$ cat src/rtl/stoch_fsm_act_if.sv
// ----------------------------------------------------------------------------
// stoch_fsm_act_if
//   Stream bundle between a stochastic bitstream source, the stoch_fsm_act
//   activation unit and the bitstream consumer.
//
//   Signals:
//     in_valid  - X bits are valid this cycle (driven by upstream)
//     X[CH]     - input bitstream bits, one per channel (driven by upstream)
//     Y[CH]     - output bitstream bits, one per channel (driven by the unit)
//     out_valid - Y is valid this cycle (driven by the unit)
//
//   Modports:
//     master - upstream/consumer side: drives in_valid and X, observes Y and out_valid
//     slave  - activation unit side: observes in_valid and X, drives Y and out_valid
// ----------------------------------------------------------------------------
interface stoch_fsm_act_if #(
  parameter int CH = 4
);
  logic          in_valid;
  logic [CH-1:0] X;
  logic [CH-1:0] Y;
  logic          out_valid;

  modport master (
    output in_valid,
    output X,
    input  Y,
    input  out_valid
  );

  modport slave (
    input  in_valid,
    input  X,
    output Y,
    output out_valid
  );
endinterface

$ cat src/rtl/stoch_fsm_act.sv
// ----------------------------------------------------------------------------
// stoch_fsm_act
//   Multi-channel stochastic FSM activation unit. Each channel is an
//   independent saturating up/down counter over 0..N_STATES-1 stepped by a
//   bipolar stochastic bitstream. The output bit is a function of the next
//   state:
//     tanh mode : Y = 1 when state >= N_STATES/2   (~ tanh((N_STATES/2)*x))
//     exp  mode : Y = 1 when state <  N_STATES-G   (~ exp(-2*G*x))
//
//   Build option:
//     STOCH_ACT_EXP_EN - when defined, exp mode is compiled in and `mode`
//                        selects the output function. When undefined, `mode`
//                        is ignored and the output is always tanh.
//
//   Parameters:
//     CH       - number of independent channels
//     N_STATES - states per channel (power of two, 4..256)
//     G        - exp-mode threshold offset (1 <= G < N_STATES/2)
//
//   Ports:
//     clk  - clock, rising edge
//     rst  - asynchronous reset, active-low
//     clr  - synchronous reload of every channel state to N_STATES/2;
//            has priority over in_valid and discards X that cycle
//     mode - 0 = tanh, 1 = exp (only with STOCH_ACT_EXP_EN)
//     bus  - slave side of the stream bundle (in_valid, X in; Y, out_valid out)
//
//   Latency is one cycle: X sampled at an edge shows up on Y after that edge,
//   qualified by out_valid.
// ----------------------------------------------------------------------------
module stoch_fsm_act #(
  parameter int CH       = 4,
  parameter int N_STATES = 8,
  parameter int G        = 2
) (
  input  logic                clk,
  input  logic                rst,
  input  logic                clr,
  input  logic                mode,
  stoch_fsm_act_if.slave      bus
);

  // State width follows from the state count; not meant to be overridden.
  localparam int SW = $clog2(N_STATES);

  localparam logic [SW-1:0] MID_STATE = SW'(N_STATES / 2);
  localparam logic [SW-1:0] MAX_STATE = SW'(N_STATES - 1);
  localparam logic [SW-1:0] EXP_TH    = SW'(N_STATES - G);

  logic out_valid_reg;

`ifndef STOCH_ACT_EXP_EN
  // Without exp support the mode input and exp threshold have no load.
  logic unused_exp_cfg;
  assign unused_exp_cfg = mode ^ (^EXP_TH);
`endif

  genvar gi;
  generate
    for (gi = 0; gi < CH; gi++) begin : g_ch
      logic [SW-1:0] state_reg;
      logic [SW-1:0] state_next;
      logic          y_reg;
      logic          y_next;

      // Saturating step: never wraps past either end of the range.
      always_comb begin
        state_next = state_reg;
        if (bus.X[gi]) begin
          if (state_reg != MAX_STATE) state_next = state_reg + 1'b1;
        end else begin
          if (state_reg != '0) state_next = state_reg - 1'b1;
        end
      end

      // Output function is evaluated on the state being loaded, so Y
      // reflects this cycle's input bit with a single register of latency.
`ifdef STOCH_ACT_EXP_EN
      always_comb begin
        y_next = (state_next >= MID_STATE);
        if (mode) y_next = (state_next < EXP_TH);
      end
`else
      always_comb begin
        y_next = (state_next >= MID_STATE);
      end
`endif

      always_ff @(posedge clk or negedge rst) begin
        if (!rst) begin
          state_reg <= MID_STATE;
          y_reg     <= 1'b0;
        end else if (clr) begin
          state_reg <= MID_STATE;
          y_reg     <= 1'b0;
        end else if (bus.in_valid) begin
          state_reg <= state_next;
          y_reg     <= y_next;
        end
      end

      assign bus.Y[gi] = y_reg;
    end
  endgenerate

  // out_valid is a registered copy of in_valid, forced low by clr.
  always_ff @(posedge clk or negedge rst) begin
    if (!rst) begin
      out_valid_reg <= 1'b0;
    end else if (clr) begin
      out_valid_reg <= 1'b0;
    end else begin
      out_valid_reg <= bus.in_valid;
    end
  end

  assign bus.out_valid = out_valid_reg;

endmodule

$ cat src/flat_wrapper.sv
// flat-port wrapper written by rule: the top's interface ports become plain ports
module stoch_fsm_act_flat 
#(
  parameter int CH       = 4,
  parameter int N_STATES = 8,
  parameter int G        = 2
)
  (clk, rst, clr, mode, bus_in_valid, bus_X, bus_Y, bus_out_valid);
  stoch_fsm_act_if #(.CH(CH)) bus_i ();
  input  logic clk;
  input  logic rst;
  input  logic clr;
  input  logic mode;
  input wire logic [$bits(bus_i.in_valid)-1:0] bus_in_valid;
  input wire logic [$bits(bus_i.X)-1:0] bus_X;
  output wire logic [$bits(bus_i.Y)-1:0] bus_Y;
  output wire logic [$bits(bus_i.out_valid)-1:0] bus_out_valid;
  assign bus_i.in_valid = bus_in_valid;
  assign bus_i.X = bus_X;
  assign bus_Y = bus_i.Y;
  assign bus_out_valid = bus_i.out_valid;
  stoch_fsm_act #(.CH(CH), .N_STATES(N_STATES), .G(G)) u_core (.clk(clk), .rst(rst), .clr(clr), .mode(mode), .bus(bus_i));
endmodule
$ cat config.mk
export PLATFORM = asap7
export DESIGN_NAME = stoch_fsm_act_flat
export DESIGN_NICKNAME = d
export VERILOG_FILES = /design/src/rtl/stoch_fsm_act_if.sv /design/src/rtl/stoch_fsm_act.sv /design/src/flat_wrapper.sv
export SDC_FILE = /design/constraint.sdc
export NUM_CORES = 1
export LEC_CHECK = 0
export ABC_AREA = 1
export BUFFER_PORTS_ARGS = -buffer_cell BUFx4_ASAP7_75t_R
export CORE_MARGIN = 2.5
export CORE_UTILIZATION = 60
export CORNER = BC
export CTS_BUF_LIST = BUFx2_ASAP7_75t_R BUFx4_ASAP7_75t_R BUFx8_ASAP7_75t_R
export CTS_CLUSTER_DIAMETER = 40
export DETAILED_ROUTE_END_ITERATION = 7
export PLACE_DENSITY = 0.82
export SYNTH_ARGS = -nofsm -noshare
export SYNTH_HDL_FRONTEND = slang
export SYNTH_SLANG_ARGS = --single-unit
$ cat constraint.sdc
# times in ps, capacitances in fF
create_clock -name clk -period 150 [get_ports clk]
set_clock_uncertainty 15 [all_clocks]
set_input_delay 15 -clock clk [delete_from_list [all_inputs] [get_ports clk]]
set_output_delay 15 -clock clk [all_outputs]
set_load 5 [all_outputs]
[After elaboration in Yosys (flattened, before gate mapping)]
Index checks and enable logic that the tools add are counted.
Storage, ports and cells
  register bits: 17
  input port bits: 9
  output and inout bits: 5
  word-level logic and storage cells: 59
Cells by class
  add/sub/neg operators: 8
  order comparisons: 4
  eq/ne operators: 4
  mux-type cells: 29
  reduce and logical (&&, ||, !) cells: 5
Operators by type and width (number)
  2-to-1 mux 3 bit: 20
  adder 3 x 1 -> 3 bit (second input constant): 4
  greater-or-equal comparator 3 bit (second input constant): 4
  != test 3 bit (second input constant): 4
  nonzero test 3 bit: 4
  subtractor 3 x 1 -> 3 bit (second input constant): 4
  2-to-1 mux 1 bit: 9
  nonzero test 2 bit: 1

[Depth between registers and ports, before layout]
Gate-level depths: netlist of run 1.
  depth after elaboration: 6
  depth in mapped cells: 5
  depth with buffers taken out: 5

[Worst setup path before layout of run 1]
No wires, ideal clock.
  path kind: register to register
  from: reg u_core.g_ch[1].state_reg[0]
  to: reg u_core.g_ch[1].state_reg[1]
  data arrival time: 104.7 ps
  data required time: 119.9 ps
  path slack: 15.2 ps
  stages on the path, launching flop included: 5
  clock period less this slack: 134.8 ps
  cell sequence: DFFASRHQNx1 INVx1 AO21x1 NOR2x1 OAI21x1
Between the ends
  cells in the longest elaborated chain, start to end: 5
  elaborated cells between the ends (all ways): 9
  classes of those cells: add/sub (2); eq/ne (1); mux (5); reduce/logical (1)
RTL lines
  start: declaration: RTL line stoch_fsm_act.sv:61  | logic [SW-1:0] state_reg;
  start signal: assignment: RTL line stoch_fsm_act.sv:97  | state_reg <= state_next;
  subtractor 3 x 1 -> 3 bit (tied with other cells): RTL line stoch_fsm_act.sv:72  | if (state_reg != '0) state_next = state_reg - 1'b1;
  2-to-1 mux 3 bit, on equally long branches: RTL line stoch_fsm_act.sv:72, stoch_fsm_act.sv:70
  2-to-1 mux 3 bit *: RTL line stoch_fsm_act.sv:69  | if (bus.X[gi]) begin
  2-to-1 mux 3 bit *: RTL line stoch_fsm_act.sv:96  | end else if (bus.in_valid) begin
  2-to-1 mux 3 bit *: RTL line stoch_fsm_act.sv:93  | end else if (clr) begin
Every way passes the cells marked *; elsewhere a longest branch is shown, timed or not. The select of a mux whose other input is x is not followed.
A chain may end at the register's enable or synchronous reset.

[Final worst setup path of run 1]
  from: reg u_core.g_ch[0].state_reg[2]
  to: reg u_core.g_ch[0].state_reg[1]
Between the ends
  cells in the longest elaborated chain, start to end: 5
  elaborated cells between the ends (all ways): 7
  classes of those cells: eq/ne (1); mux (5); reduce/logical (1)
RTL lines (RTL line)
  start: declaration: stoch_fsm_act.sv:61
  start signal: assignment: stoch_fsm_act.sv:97
  != test 3 bit / nonzero test 3 bit (equally long branches): stoch_fsm_act.sv:70, stoch_fsm_act.sv:72
  2-to-1 mux 3 bit, on equally long branches: stoch_fsm_act.sv:70, stoch_fsm_act.sv:72
  2-to-1 mux 3 bit *: stoch_fsm_act.sv:69
  2-to-1 mux 3 bit *: stoch_fsm_act.sv:96
  2-to-1 mux 3 bit *: stoch_fsm_act.sv:93
Marked as above.

==> flow_summary.json, run 1 <==
{
  "outcome": "finished clean",
  "cts_buffers": 3,
  "start_kind": "register",
  "final_nets": 185,
  "grt_pass1_vias": 1127,
  "design.core.area_um2": 27.70,
  "drive_gt1_share_pct": 34.86,
  "finalPower_w": 0.0004448,
  "grt_pass1_wl_um": 519,
  "power_frac_comb_pct": 42.8,
  "fillers": 134,
  "num_vias": 1210,
  "rows": 19,
  "r2r-end": "u_core.g_ch[0].state_reg[1]$_DFFE_PN0P_",
  "cap_violations": 0,
  "r2r-start": "u_core.g_ch[0].state_reg[2]$_DFFE_PN1P_",
  "clk_path_buf_depth": 2,
  "start_util_pct": 64.37,
  "swShare_pct": 39.43,
  "finalInstanceArea_um2": 21.97,
  "r2r_cells": 3,
  "syn_avg_cell_area_um2": 0.1361,
  "ys_types": 25,
  "dr.pass1.iters": 2,
  "dp_slack_ps": 2.424,
  "finalHoldViolCount": 0,
  "wl_m3_um": 148,
  "yosys.area_share.simple_pct": 20.44,
  "gp_congestion": 0.4795,
  "cpPeakStageDelay_ps": 66,
  "worst_slack_ps": 3.675,
  "layout_min_cycle_time_ps": 146.3,
  "post_dp_cell_area_um2": 20.25,
  "path_clk_slew_ps": 22,
  "rsz0062_at_grt": "no",
  "p_int_w": 0.0002694,
  "p_sw_w": 0.0001754,
  "cts-resized-gates": 0,
  "crit_buf_inv": 0,
  "n_antenna_cell": 0,
  "setup_viol": 0,
  "synth-seq-cells": 17,
  "crit_family": "flip-flops",
  "cts_tree": "built",
  "p_per_area_nw_per_um2": 20240,
  "fp.dieH_um": 10.45,
  "insertion_delay_ps": 33,
  "netlist_instances": 131,
  "die_w_um": 10.45,
  "grt_max_degree": 18,
  "leakage_nw": 11.13,
  "synth_compound_area_share_pct": 26.98,
  "portBuffers": 12,
  "vias_per_cell": 5.681,
  "rrSetupSlack_ps": 4,
  "cts-root-buf": "BUFx2",
  "cp-end-kind": "register",
  "wl_m4_um": 39,
  "tightestPinTransition_ps": 59.35,
  "htreeDepth": 1,
  "crit_cells": 3,
  "startpoint": "u_core.g_ch[0].state_reg[2]$_DFFE_PN1P_",
  "required_ps": 157,
  "drt-total-wl_um": 305,
  "hp-class": "in2reg",
  "final.setup.tns_ps": 0,
  "clockPowerShare_pct": 20.2,
  "arrival_ps": 153,
  "synthAdderAreaFrac_pct": 0,
  "dp_hpwl_um": 221.9,
  "first_iter_violations": 22,
  "grt_usage_pct": 3.564,
  "die_area_um2": 109.2,
  "routedWlPerCell_um": 1.432,
  "synth_xor_area_share_pct": 3.598,
  "cts.sinks": 17,
  "slew_headroom_pct": 81.45,
  "m2_length_um": 106,
  "fin_crit_sh_pct": 97.55,
  "crit_fanout": 6,
  "whs_ps": 1.061,
  "ir_drop_uv": 11100,
  "antenna_left": 0,
  "worstSetupPathType": "reg2reg",
  "largest_register_ffs": 12,
  "clock.fmax_mhz": 6834,
  "synth_warnings": 1,
  "cpMaxStageDelayCell": "DFFASRHQNx1",
  "syn_to_final_growth_pct": 23.22,
  "drc": 0,
  "synth_area_um2": 17.83,
  "seq_power_share_pct": 37.0,
  "hp-start": "clr",
  "grt_overflow": 0,
  "ys_seq_area_share_pct": 36.14,
  "path_cells": "AOI21x1 > NOR3x1 > OAI21x1",
  "slew_violations": 0,
  "synth_comb_area_leader": "compound AO/OA/AOI/OAI gates",
  "pin_count": 14,
  "endpoint": "u_core.g_ch[0].state_reg[1]$_DFFE_PN0P_"
}
==> metal layers <==
layer  up-vias  track usage [%]  share of wire, %
M7           -                0                 0
M2         641            7.675                35
M3          76            6.705                49
M4           8            1.781                13
M1         485                -                 -
M5           0            1.249               3.0
M6           0                0                 0
==> cells in the final DEF, fill, tap and decap left out, drive strengths merged <==
master	count
NOR3	4
AOI21	8
AO21	6
OAI21	22
TIEHI	17
AOI22	2
NAND3	2
NAND2	11
XOR2	4
OAI22	2
OR2	4
INV	18
OA21	2
AND2	6
DFFASRHQN	17
BUF	41
NOR2	7
AND3	2
==> metrics by stage <==
stage | std cells | util [%]
final | 213 | 79.32
after CTS | 208 | 77.32
after global routing | 213 | 79.32
after detailed placement | 192 | 73.11
after global placement | 192 | 73.11
after floorplan | 147 | -
==> repair_timing <==
action	CTS	global route
endpoints found under the hold margin	28	0
hold buffers	12	0
setup endpoints to repair	0	4
setup buffers	0	5
==> cell usage after synthesis (all sizes together) <==
library cell | number | share of area [%]
AND2 | 6 | 2.9
AND3 | 2 | 0.98
AO21 | 6 | 2.9
AOI21 | 8 | 5.2
AOI22 | 2 | 1.6
BUF | 13 | 7.4
DFFASRHQN | 17 | 36
INV | 18 | 5.2
NAND2 | 11 | 5.7
NAND3 | 2 | 1.8
NOR2 | 7 | 3.4
NOR3 | 4 | 3.6
OA21 | 2 | 1.1
OAI21 | 22 | 14
OAI22 | 2 | 1.6
OR2 | 4 | 2.0
TIEHI | 1 | 0.25
XOR2 | 4 | 3.6
==> layout make-up <==
cell class | instances | area, um2 | share of cell area [%]
flip-flops and latches | 17 | 6.444 | 29.33
repair buffers | 37 | 3.353 | 15.26
inverters | 18 | 0.9331 | 4.247
multi-input cells | 82 | 9.098 | 41.41
clock buffers | 4 | 0.2916 | 1.327
tie cells | 17 | 0.7436 | 3.384
well taps | 38 | 1.108 | 5.043
==> worst min-delay path by stage <==
stage               slack (ps)  cells past startpoint                                 endpoint
floorplan                  -26                      0  u_core.g_ch[0].state_reg[2]$_DFFE_PN1P_
global placement             9                      1  u_core.g_ch[1].state_reg[1]$_DFFE_PN0P_
detailed placement           9                      1  u_core.g_ch[1].state_reg[1]$_DFFE_PN0P_
CTS                          1                      4         u_core.g_ch[3].y_reg$_DFFE_PN0P_
global route                 1                      4         u_core.g_ch[3].y_reg$_DFFE_PN0P_
finish                       1                      4         u_core.g_ch[3].y_reg$_DFFE_PN0P_
==> power by group through the flow <==
stage	logic [W]	clock network [W]	registers, W
floorplan	0.000157	0	0.000162
global placement	0.000163	0	0.000175
detailed placement	0.000166	0	0.000175
CTS	0.000173	0.0000915	0.000172
global route	0.000199	0.0000961	0.000166
finish	0.000190	0.0000898	0.000165
==> tightest hold or removal path: cells and delay by family <==
kind | cells | cell delay [ps]
AND/OR/NAND/NOR | 1 | 19
AO/OA/AOI/OAI | 1 | 8
buffers and inverters | 2 | 20
==> logic make-up (layout without fill, tap and decap cells) <==
logic type,after synthesis,count (layout)
AOI/OAI and AO/OA,42,42
other,1,17
and+or+nand+nor,36,36
xor gates and xnor gates,4,4
buffers and inverters,31,59
DFF,17,17
Note: power is estimated with default switching activity, not from simulation.
==> inputs of run 2 (changes only) <==
--- a/config.mk
+++ b/config.mk
@@ -8,12 +8,12 @@
 export ABC_AREA = 1
 export BUFFER_PORTS_ARGS = -buffer_cell BUFx4_ASAP7_75t_R
 export CORE_MARGIN = 2.5
-export CORE_UTILIZATION = 60
+export CORE_UTILIZATION = 40
 export CORNER = BC
 export CTS_BUF_LIST = BUFx2_ASAP7_75t_R BUFx4_ASAP7_75t_R BUFx8_ASAP7_75t_R
 export CTS_CLUSTER_DIAMETER = 40
 export DETAILED_ROUTE_END_ITERATION = 7
-export PLACE_DENSITY = 0.82
+export SLEW_MARGIN = 20
 export SYNTH_ARGS = -nofsm -noshare
 export SYNTH_HDL_FRONTEND = slang
 export SYNTH_SLANG_ARGS = --single-unit
==> run 2 against run 1 <==
Effect of this change:
- sequential power hardly changed
- non-clock buffer count decreased by 4
- die area rose by 25%
- clock power shrank 2%
- total power is 1.6% lower
- worst hold slack better by 0.22 ps
- routed wire length is 1.6% lower
- register-to-register slack about the same
- critical path type unchanged
- critical endpoint unchanged
- largest cell class unchanged
- largest power group unchanged
==> flow_summary.json, run 2 (synthesis gave the netlist of run 1 again) <==
{
  "outcome": "finished clean",
  "insertion_delay_ps": 34,
  "htreeDepth": 1,
  "start_kind": "register",
  "cts_buffers": 3,
  "die_area_um2": 136.3,
  "drt-total-wl_um": 300,
  "first_iter_violations": 26,
  "pin_count": 14,
  "finalHoldViolCount": 0,
  "final_nets": 181,
  "rsz0062_at_grt": "no",
  "p_per_area_nw_per_um2": 19960,
  "grt_pass1_wl_um": 539,
  "dp_hpwl_um": 232.7,
  "fp.dieH_um": 11.68,
  "tightestPinTransition_ps": 62.44,
  "fin_crit_sh_pct": 97.65,
  "required_ps": 158,
  "ir_drop_uv": 5114,
  "die_w_um": 11.68,
  "layout_common_cells": "OAI21x1 (22), DFFASRHQNx1 (17), TIEHIx1 (17)",
  "grt_max_degree": 18,
  "drc": 0,
  "antenna_left": 0,
  "setup_viol": 0,
  "finalPower_w": 0.0004375,
  "final.setup.tns_ps": 0,
  "grt_pass1_vias": 1214,
  "arrival_ps": 154,
  "path_clk_slew_ps": 23,
  "cts-root-buf": "BUFx2",
  "portBuffers": 12,
  "grt_usage_pct": 3.025,
  "largest_register_ffs": 12,
  "design.core.area_um2": 40.91,
  "hp-class": "in2reg",
  "cts.sinks": 17,
  "leakage_nw": 10.86,
  "slew_headroom_pct": 80.49,
  "m2_usage_pct": 6.100,
  "hp-start": "bus_X[0]",
  "cp-end-kind": "register",
  "startpoint": "u_core.g_ch[0].state_reg[0]$_DFFE_PN0P_",
  "holdPathStages": 4,
  "m3_usage_pct": 6.365,
  "worst_slack_ps": 3.528,
  "vias_per_cell": 5.433,
  "gp_congestion": 0.4937,
  "num_vias": 1179,
  "worstSetupPathType": "reg2reg",
  "mostFrequentLayoutCell": "OAI21x1",
  "r2r-start": "u_core.g_ch[0].state_reg[0]$_DFFE_PN0P_",
  "rrSetupSlack_ps": 4,
  "slew_violations": 0,
  "dr.pass1.iters": 2,
  "syn_to_final_growth_pct": 22.90,
  "routedWlPerCell_um": 1.382,
  "r2r_cells": 5,
  "clock.fmax_mhz": 6827,
  "dp_slack_ps": 2.747,
  "grt_busiest_layer": "M3",
  "cts_tree": "built",
  "start_util_pct": 43.58,
  "rows": 23,
  "cap_violations": 0,
  "m4_usage_pct": 0.9700,
  "hold_end": "u_core.g_ch[0].state_reg[2]$_DFFE_PN1P_",
  "crit_fanout": 6,
  "fillers": 232,
  "grt_overflow": 0,
  "n_antenna_cell": 0,
  "fin_util_pct": 53.56,
  "clk_path_buf_depth": 2,
  "drive_gt1_share_pct": 33.33,
  "r2r-end": "u_core.g_ch[0].state_reg[1]$_DFFE_PN0P_",
  "layout_min_cycle_time_ps": 146.5,
  "whs_ps": 1.282,
  "cts-resized-gates": 0
}
-- run 2: changes by cell type in the layout (fill, tap and decap cells not counted) --
| cell | before | now |
|---|---|---|
| BUFx3 | 11 | 7 |
| BUFx6f | 2 | 3 |
| INVx2 | 1 | 2 |
| BUFx2 | 16 | 14 |
-- run 2: final cells by class --
class / instances / area, um2 / area share (%)
clock buffer: 3 / 0.2187 / 0.9980
clock inverter: 1 / 0.05832 / 0.2661
inverter: 18 / 0.9331 / 4.258
multi-input combinational: 82 / 9.098 / 41.52
sequential: 17 / 6.444 / 29.41
tap: 46 / 1.341 / 6.121
tie: 17 / 0.7436 / 3.393
timing repair buffer: 33 / 3.076 / 14.04
-- run 2: per-layer routing --
layer | wire length, um | share of wire (%)
M7 | 0 | 0
M6 | 0 | 0
M5 | 11 | 3.7
M4 | 17 | 5.7
M3 | 158 | 53
M2 | 112 | 37
-- run 2: repair_timing --
action / in CTS / in global routing
endpoints found under the setup margin: 1 / 0
setup buffers: 1 / 0
hold buffers: 11 / 0
endpoints found under the hold margin: 28 / 0
-- run 2: critical path: stages, from the launching register on --
cell and delay [ps]:
DFFASRHQNx1 62, BUFx3 22, NAND2x1 8, NOR2x1 10
OAI21x1 9, OAI21x1 10
-- run 2: where the power goes --
part / leakage [nW] / switching (W) / total, W / internal, W
registers: 1.92 / 0.0000195 / 0.000167 / 0.000147
clock network: 0.163 / 0.0000589 / 0.0000884 / 0.0000294
logic: 8.78 / 0.0000990 / 0.000182 / 0.0000833
total: 10.9 / 0.000177 / 0.000437 / 0.000260
-- run 2: worst max-delay path by stage --
stage | endpoint | slack (ps) | depth (start not counted)
after floorplan | u_core.g_ch[1].state_reg[1]$_DFFE_PN0P_ | 15 | 4
after global placement | u_core.g_ch[1].state_reg[1]$_DFFE_PN0P_ | 4 | 4
after detailed placement | u_core.g_ch[1].state_reg[1]$_DFFE_PN0P_ | 3 | 4
after CTS | u_core.g_ch[0].state_reg[1]$_DFFE_PN0P_ | 4 | 5
after global routing | u_core.g_ch[0].state_reg[1]$_DFFE_PN0P_ | 0.4 | 5
final | u_core.g_ch[0].state_reg[1]$_DFFE_PN0P_ | 4 | 5
-- run 2: stage by stage --
step	instance area [um2]	cells
2_1_floorplan	18.53	147
3_3_place_gp	20.69	201
3_5_place_dp	20.69	201
4_1_cts	21.91	217
5_1_grt	21.91	217
6_report	21.91	217
==> inputs of run 3 (changes only) <==
--- a/config.mk
+++ b/config.mk
@@ -7,12 +7,15 @@
 export LEC_CHECK = 0
 export ABC_AREA = 1
 export BUFFER_PORTS_ARGS = -buffer_cell BUFx4_ASAP7_75t_R
+export CELL_PAD_IN_SITES_DETAIL_PLACEMENT = 0
+export CELL_PAD_IN_SITES_GLOBAL_PLACEMENT = 1
 export CORE_MARGIN = 2.5
 export CORE_UTILIZATION = 40
 export CORNER = BC
 export CTS_BUF_LIST = BUFx2_ASAP7_75t_R BUFx4_ASAP7_75t_R BUFx8_ASAP7_75t_R
 export CTS_CLUSTER_DIAMETER = 40
 export DETAILED_ROUTE_END_ITERATION = 7
+export PLACE_DENSITY_LB_ADDON = 0.1
 export SLEW_MARGIN = 20
 export SYNTH_ARGS = -nofsm -noshare
 export SYNTH_HDL_FRONTEND = slang
==> run 3 against run 2 <==
Effect of this change:
- routed wire length shrank 1.3%
- total power grew 0.95%
- design area is 0.73% higher
- largest power group unchanged
- largest cell class unchanged
==> flow_summary.json, run 3 (synthesis gave the netlist of run 1 again) <==
{
  "outcome": "finished clean",
  "grt_pass1_vias": 1085,
  "clk_path_buf_depth": 2,
  "finalPower_w": 0.0004416,
  "cts_tree": "built",
  "fillers": 221,
  "p_sw_w": 0.0001740,
  "r2r-end": "u_core.g_ch[1].y_reg$_DFFE_PN0P_",
  "hp-start": "clr",
  "drc": 0,
  "insertion_delay_ps": 33,
  "routedWlPerCell_um": 1.345,
  "grt_pass1_wl_um": 491,
  "dp_hpwl_um": 229.1,
  "setup_viol": 0,
  "cp-end-kind": "register",
  "layout_min_cycle_time_ps": 147.4,
  "r2r_cells": 4,
  "ir_drop_uv": 5795,
  "p_int_w": 0.0002676,
  "htreeDepth": 1,
  "grt_overflow": 0,
  "rrSetupSlack_ps": 3,
  "drive_gt1_share_pct": 34.48,
  "seq_power_share_pct": 37.6,
  "placedCellCount": 204,
  "pin_count": 14,
  "slew_violations": 0,
  "num_vias": 1140,
  "p_per_area_nw_per_um2": 20010,
  "swShare_pct": 39.40,
  "cts-root-buf": "BUFx2",
  "crit_fanout": 7,
  "clock.fmax_mhz": 6786,
  "fin_crit_sh_pct": 98.24,
  "die_area_um2": 136.3,
  "start_kind": "register",
  "cts.sinks": 17,
  "rows": 23,
  "r2r-start": "u_core.g_ch[1].state_reg[1]$_DFFE_PN0P_",
  "holdPathStages": 4,
  "portBuffers": 12,
  "ff_latch_area_um2": 6.444,
  "die_w_um": 11.68,
  "syn_to_final_growth_pct": 23.80,
  "drt-total-wl_um": 296,
  "fp.dieH_um": 11.68,
  "multi_input_area_um2": 9.098,
  "dr.pass1.iters": 2,
  "required_ps": 157,
  "first_iter_violations": 34,
  "final_nets": 184,
  "start_util_pct": 43.58,
  "power_frac_comb_pct": 41.8,
  "antenna_left": 0,
  "cts_buffers": 3,
  "hold_end": "u_core.g_ch[2].y_reg$_DFFE_PN0P_",
  "leakage_nw": 10.96,
  "rsz0062_at_grt": "yes",
  "grt_max_degree": 18,
  "finalHoldViolCount": 0,
  "vias_per_cell": 5.182,
  "grt_usage_pct": 2.762,
  "slew_headroom_pct": 80.56,
  "cap_violations": 0,
  "design.core.area_um2": 40.91,
  "mostFrequentLayoutCell": "OAI21x1",
  "hp-class": "in2reg",
  "final.setup.tns_ps": 0,
  "worstSetupPathType": "reg2reg",
  "path_clk_slew_ps": 22,
  "largest_register_ffs": 12,
  "arrival_ps": 154,
  "layout_common_cells": "OAI21x1 (22), DFFASRHQNx1 (17), TIEHIx1 (17)",
  "stdcell_count": 220,
  "clockPowerShare_pct": 20.6,
  "gp_congestion": 0.4910,
  "n_antenna_cell": 0,
  "tightestPinTransition_ps": 62.21
}
## run 3: changes by cell type in the layout (fill, tap and decap cells not counted)
cell    before  now
BUFx6f       3    1
INVx2        2    1
BUFx2       14   15
BUFx3        7   12
## run 3: layer usage
metal | track usage [%] | vias to the layer above | wire, um
M1 | - | 483 | -
M2 | 5.669 | 621 | 121
M3 | 5.698 | 28 | 148
M4 | 0.9994 | 8 | 15
M5 | 0.9598 | 0 | 10
M6 | 0 | 0 | 0
M7 | 0 | - | 0
## run 3: cell type report
class / instances / area share, %
Inverter: 18 / 4.227
Multi-Input combinational cell: 82 / 41.22
Timing Repair Buffer: 36 / 14.60
Tap cell: 46 / 6.077
Sequential cell: 17 / 29.19
Clock buffer: 4 / 1.321
Tie cell: 17 / 3.369
## run 3: power by group through the flow
| stage | combinational (W) | sequential, W | clock (W) |
|---|---|---|---|
| after floorplan | 0.000157 | 0.000162 | 0 |
| after global placement | 0.000173 | 0.000173 | 0 |
| after detailed placement | 0.000174 | 0.000173 | 0 |
| after CTS | 0.000180 | 0.000169 | 0.0000939 |
| after global routing | 0.000194 | 0.000167 | 0.0000983 |
| final | 0.000185 | 0.000166 | 0.0000909 |
## run 3: what timing repair did
| item | CTS | global route |
|---|---|---|
| hold buffers | 10 | 1 |
| setup buffers | 0 | 1 |
| setup endpoints to repair | 0 | 3 |
| resized for setup | 0 | 0 |
| hold endpoints to repair | 27 | 2 |
## run 3: stage by stage
stage	util (%)	worst slack, ps	hold WS (ps)	cell area [um2]
floorplan	-	15.19	-25.79	18.53
CTS	53.42	0.7988	0.1631	21.86
global placement	50.93	3.524	9.174	20.83
detailed placement	50.93	2.261	9.279	20.83
finish	53.96	2.645	0.1981	22.07
global route	53.96	-0.6879	0.3539	22.07
## run 3: how the worst max path moves through the flow
| stage | to | startpoint | slack (ps) | cells after the start |
|---|---|---|---|---|
| final | u_core.g_ch[1].y_reg$_DFFE_PN0P_ | u_core.g_ch[1].state_reg[1]$_DFFE_PN0P_ | 3 | 4 |
| after floorplan | u_core.g_ch[1].state_reg[1]$_DFFE_PN0P_ | u_core.g_ch[1].state_reg[0]$_DFFE_PN0P_ | 15 | 4 |
| after detailed placement | u_core.g_ch[3].state_reg[1]$_DFFE_PN0P_ | u_core.g_ch[3].state_reg[1]$_DFFE_PN0P_ | 2 | 4 |
| after global placement | u_core.g_ch[3].state_reg[1]$_DFFE_PN0P_ | u_core.g_ch[3].state_reg[1]$_DFFE_PN0P_ | 4 | 4 |
| after global routing | u_core.g_ch[1].y_reg$_DFFE_PN0P_ | u_core.g_ch[1].state_reg[1]$_DFFE_PN0P_ | -0.7 | 4 |
| after CTS | u_core.g_ch[3].state_reg[1]$_DFFE_PN0P_ | u_core.g_ch[3].state_reg[1]$_DFFE_PN0P_ | 0.8 | 4 |
## run 3: critical path: stages (launching register included)
cell and delay (ps):
DFFASRHQNx1 63, BUFx3 23, NOR3x1 11, AOI21x1 12, OAI21x1 11
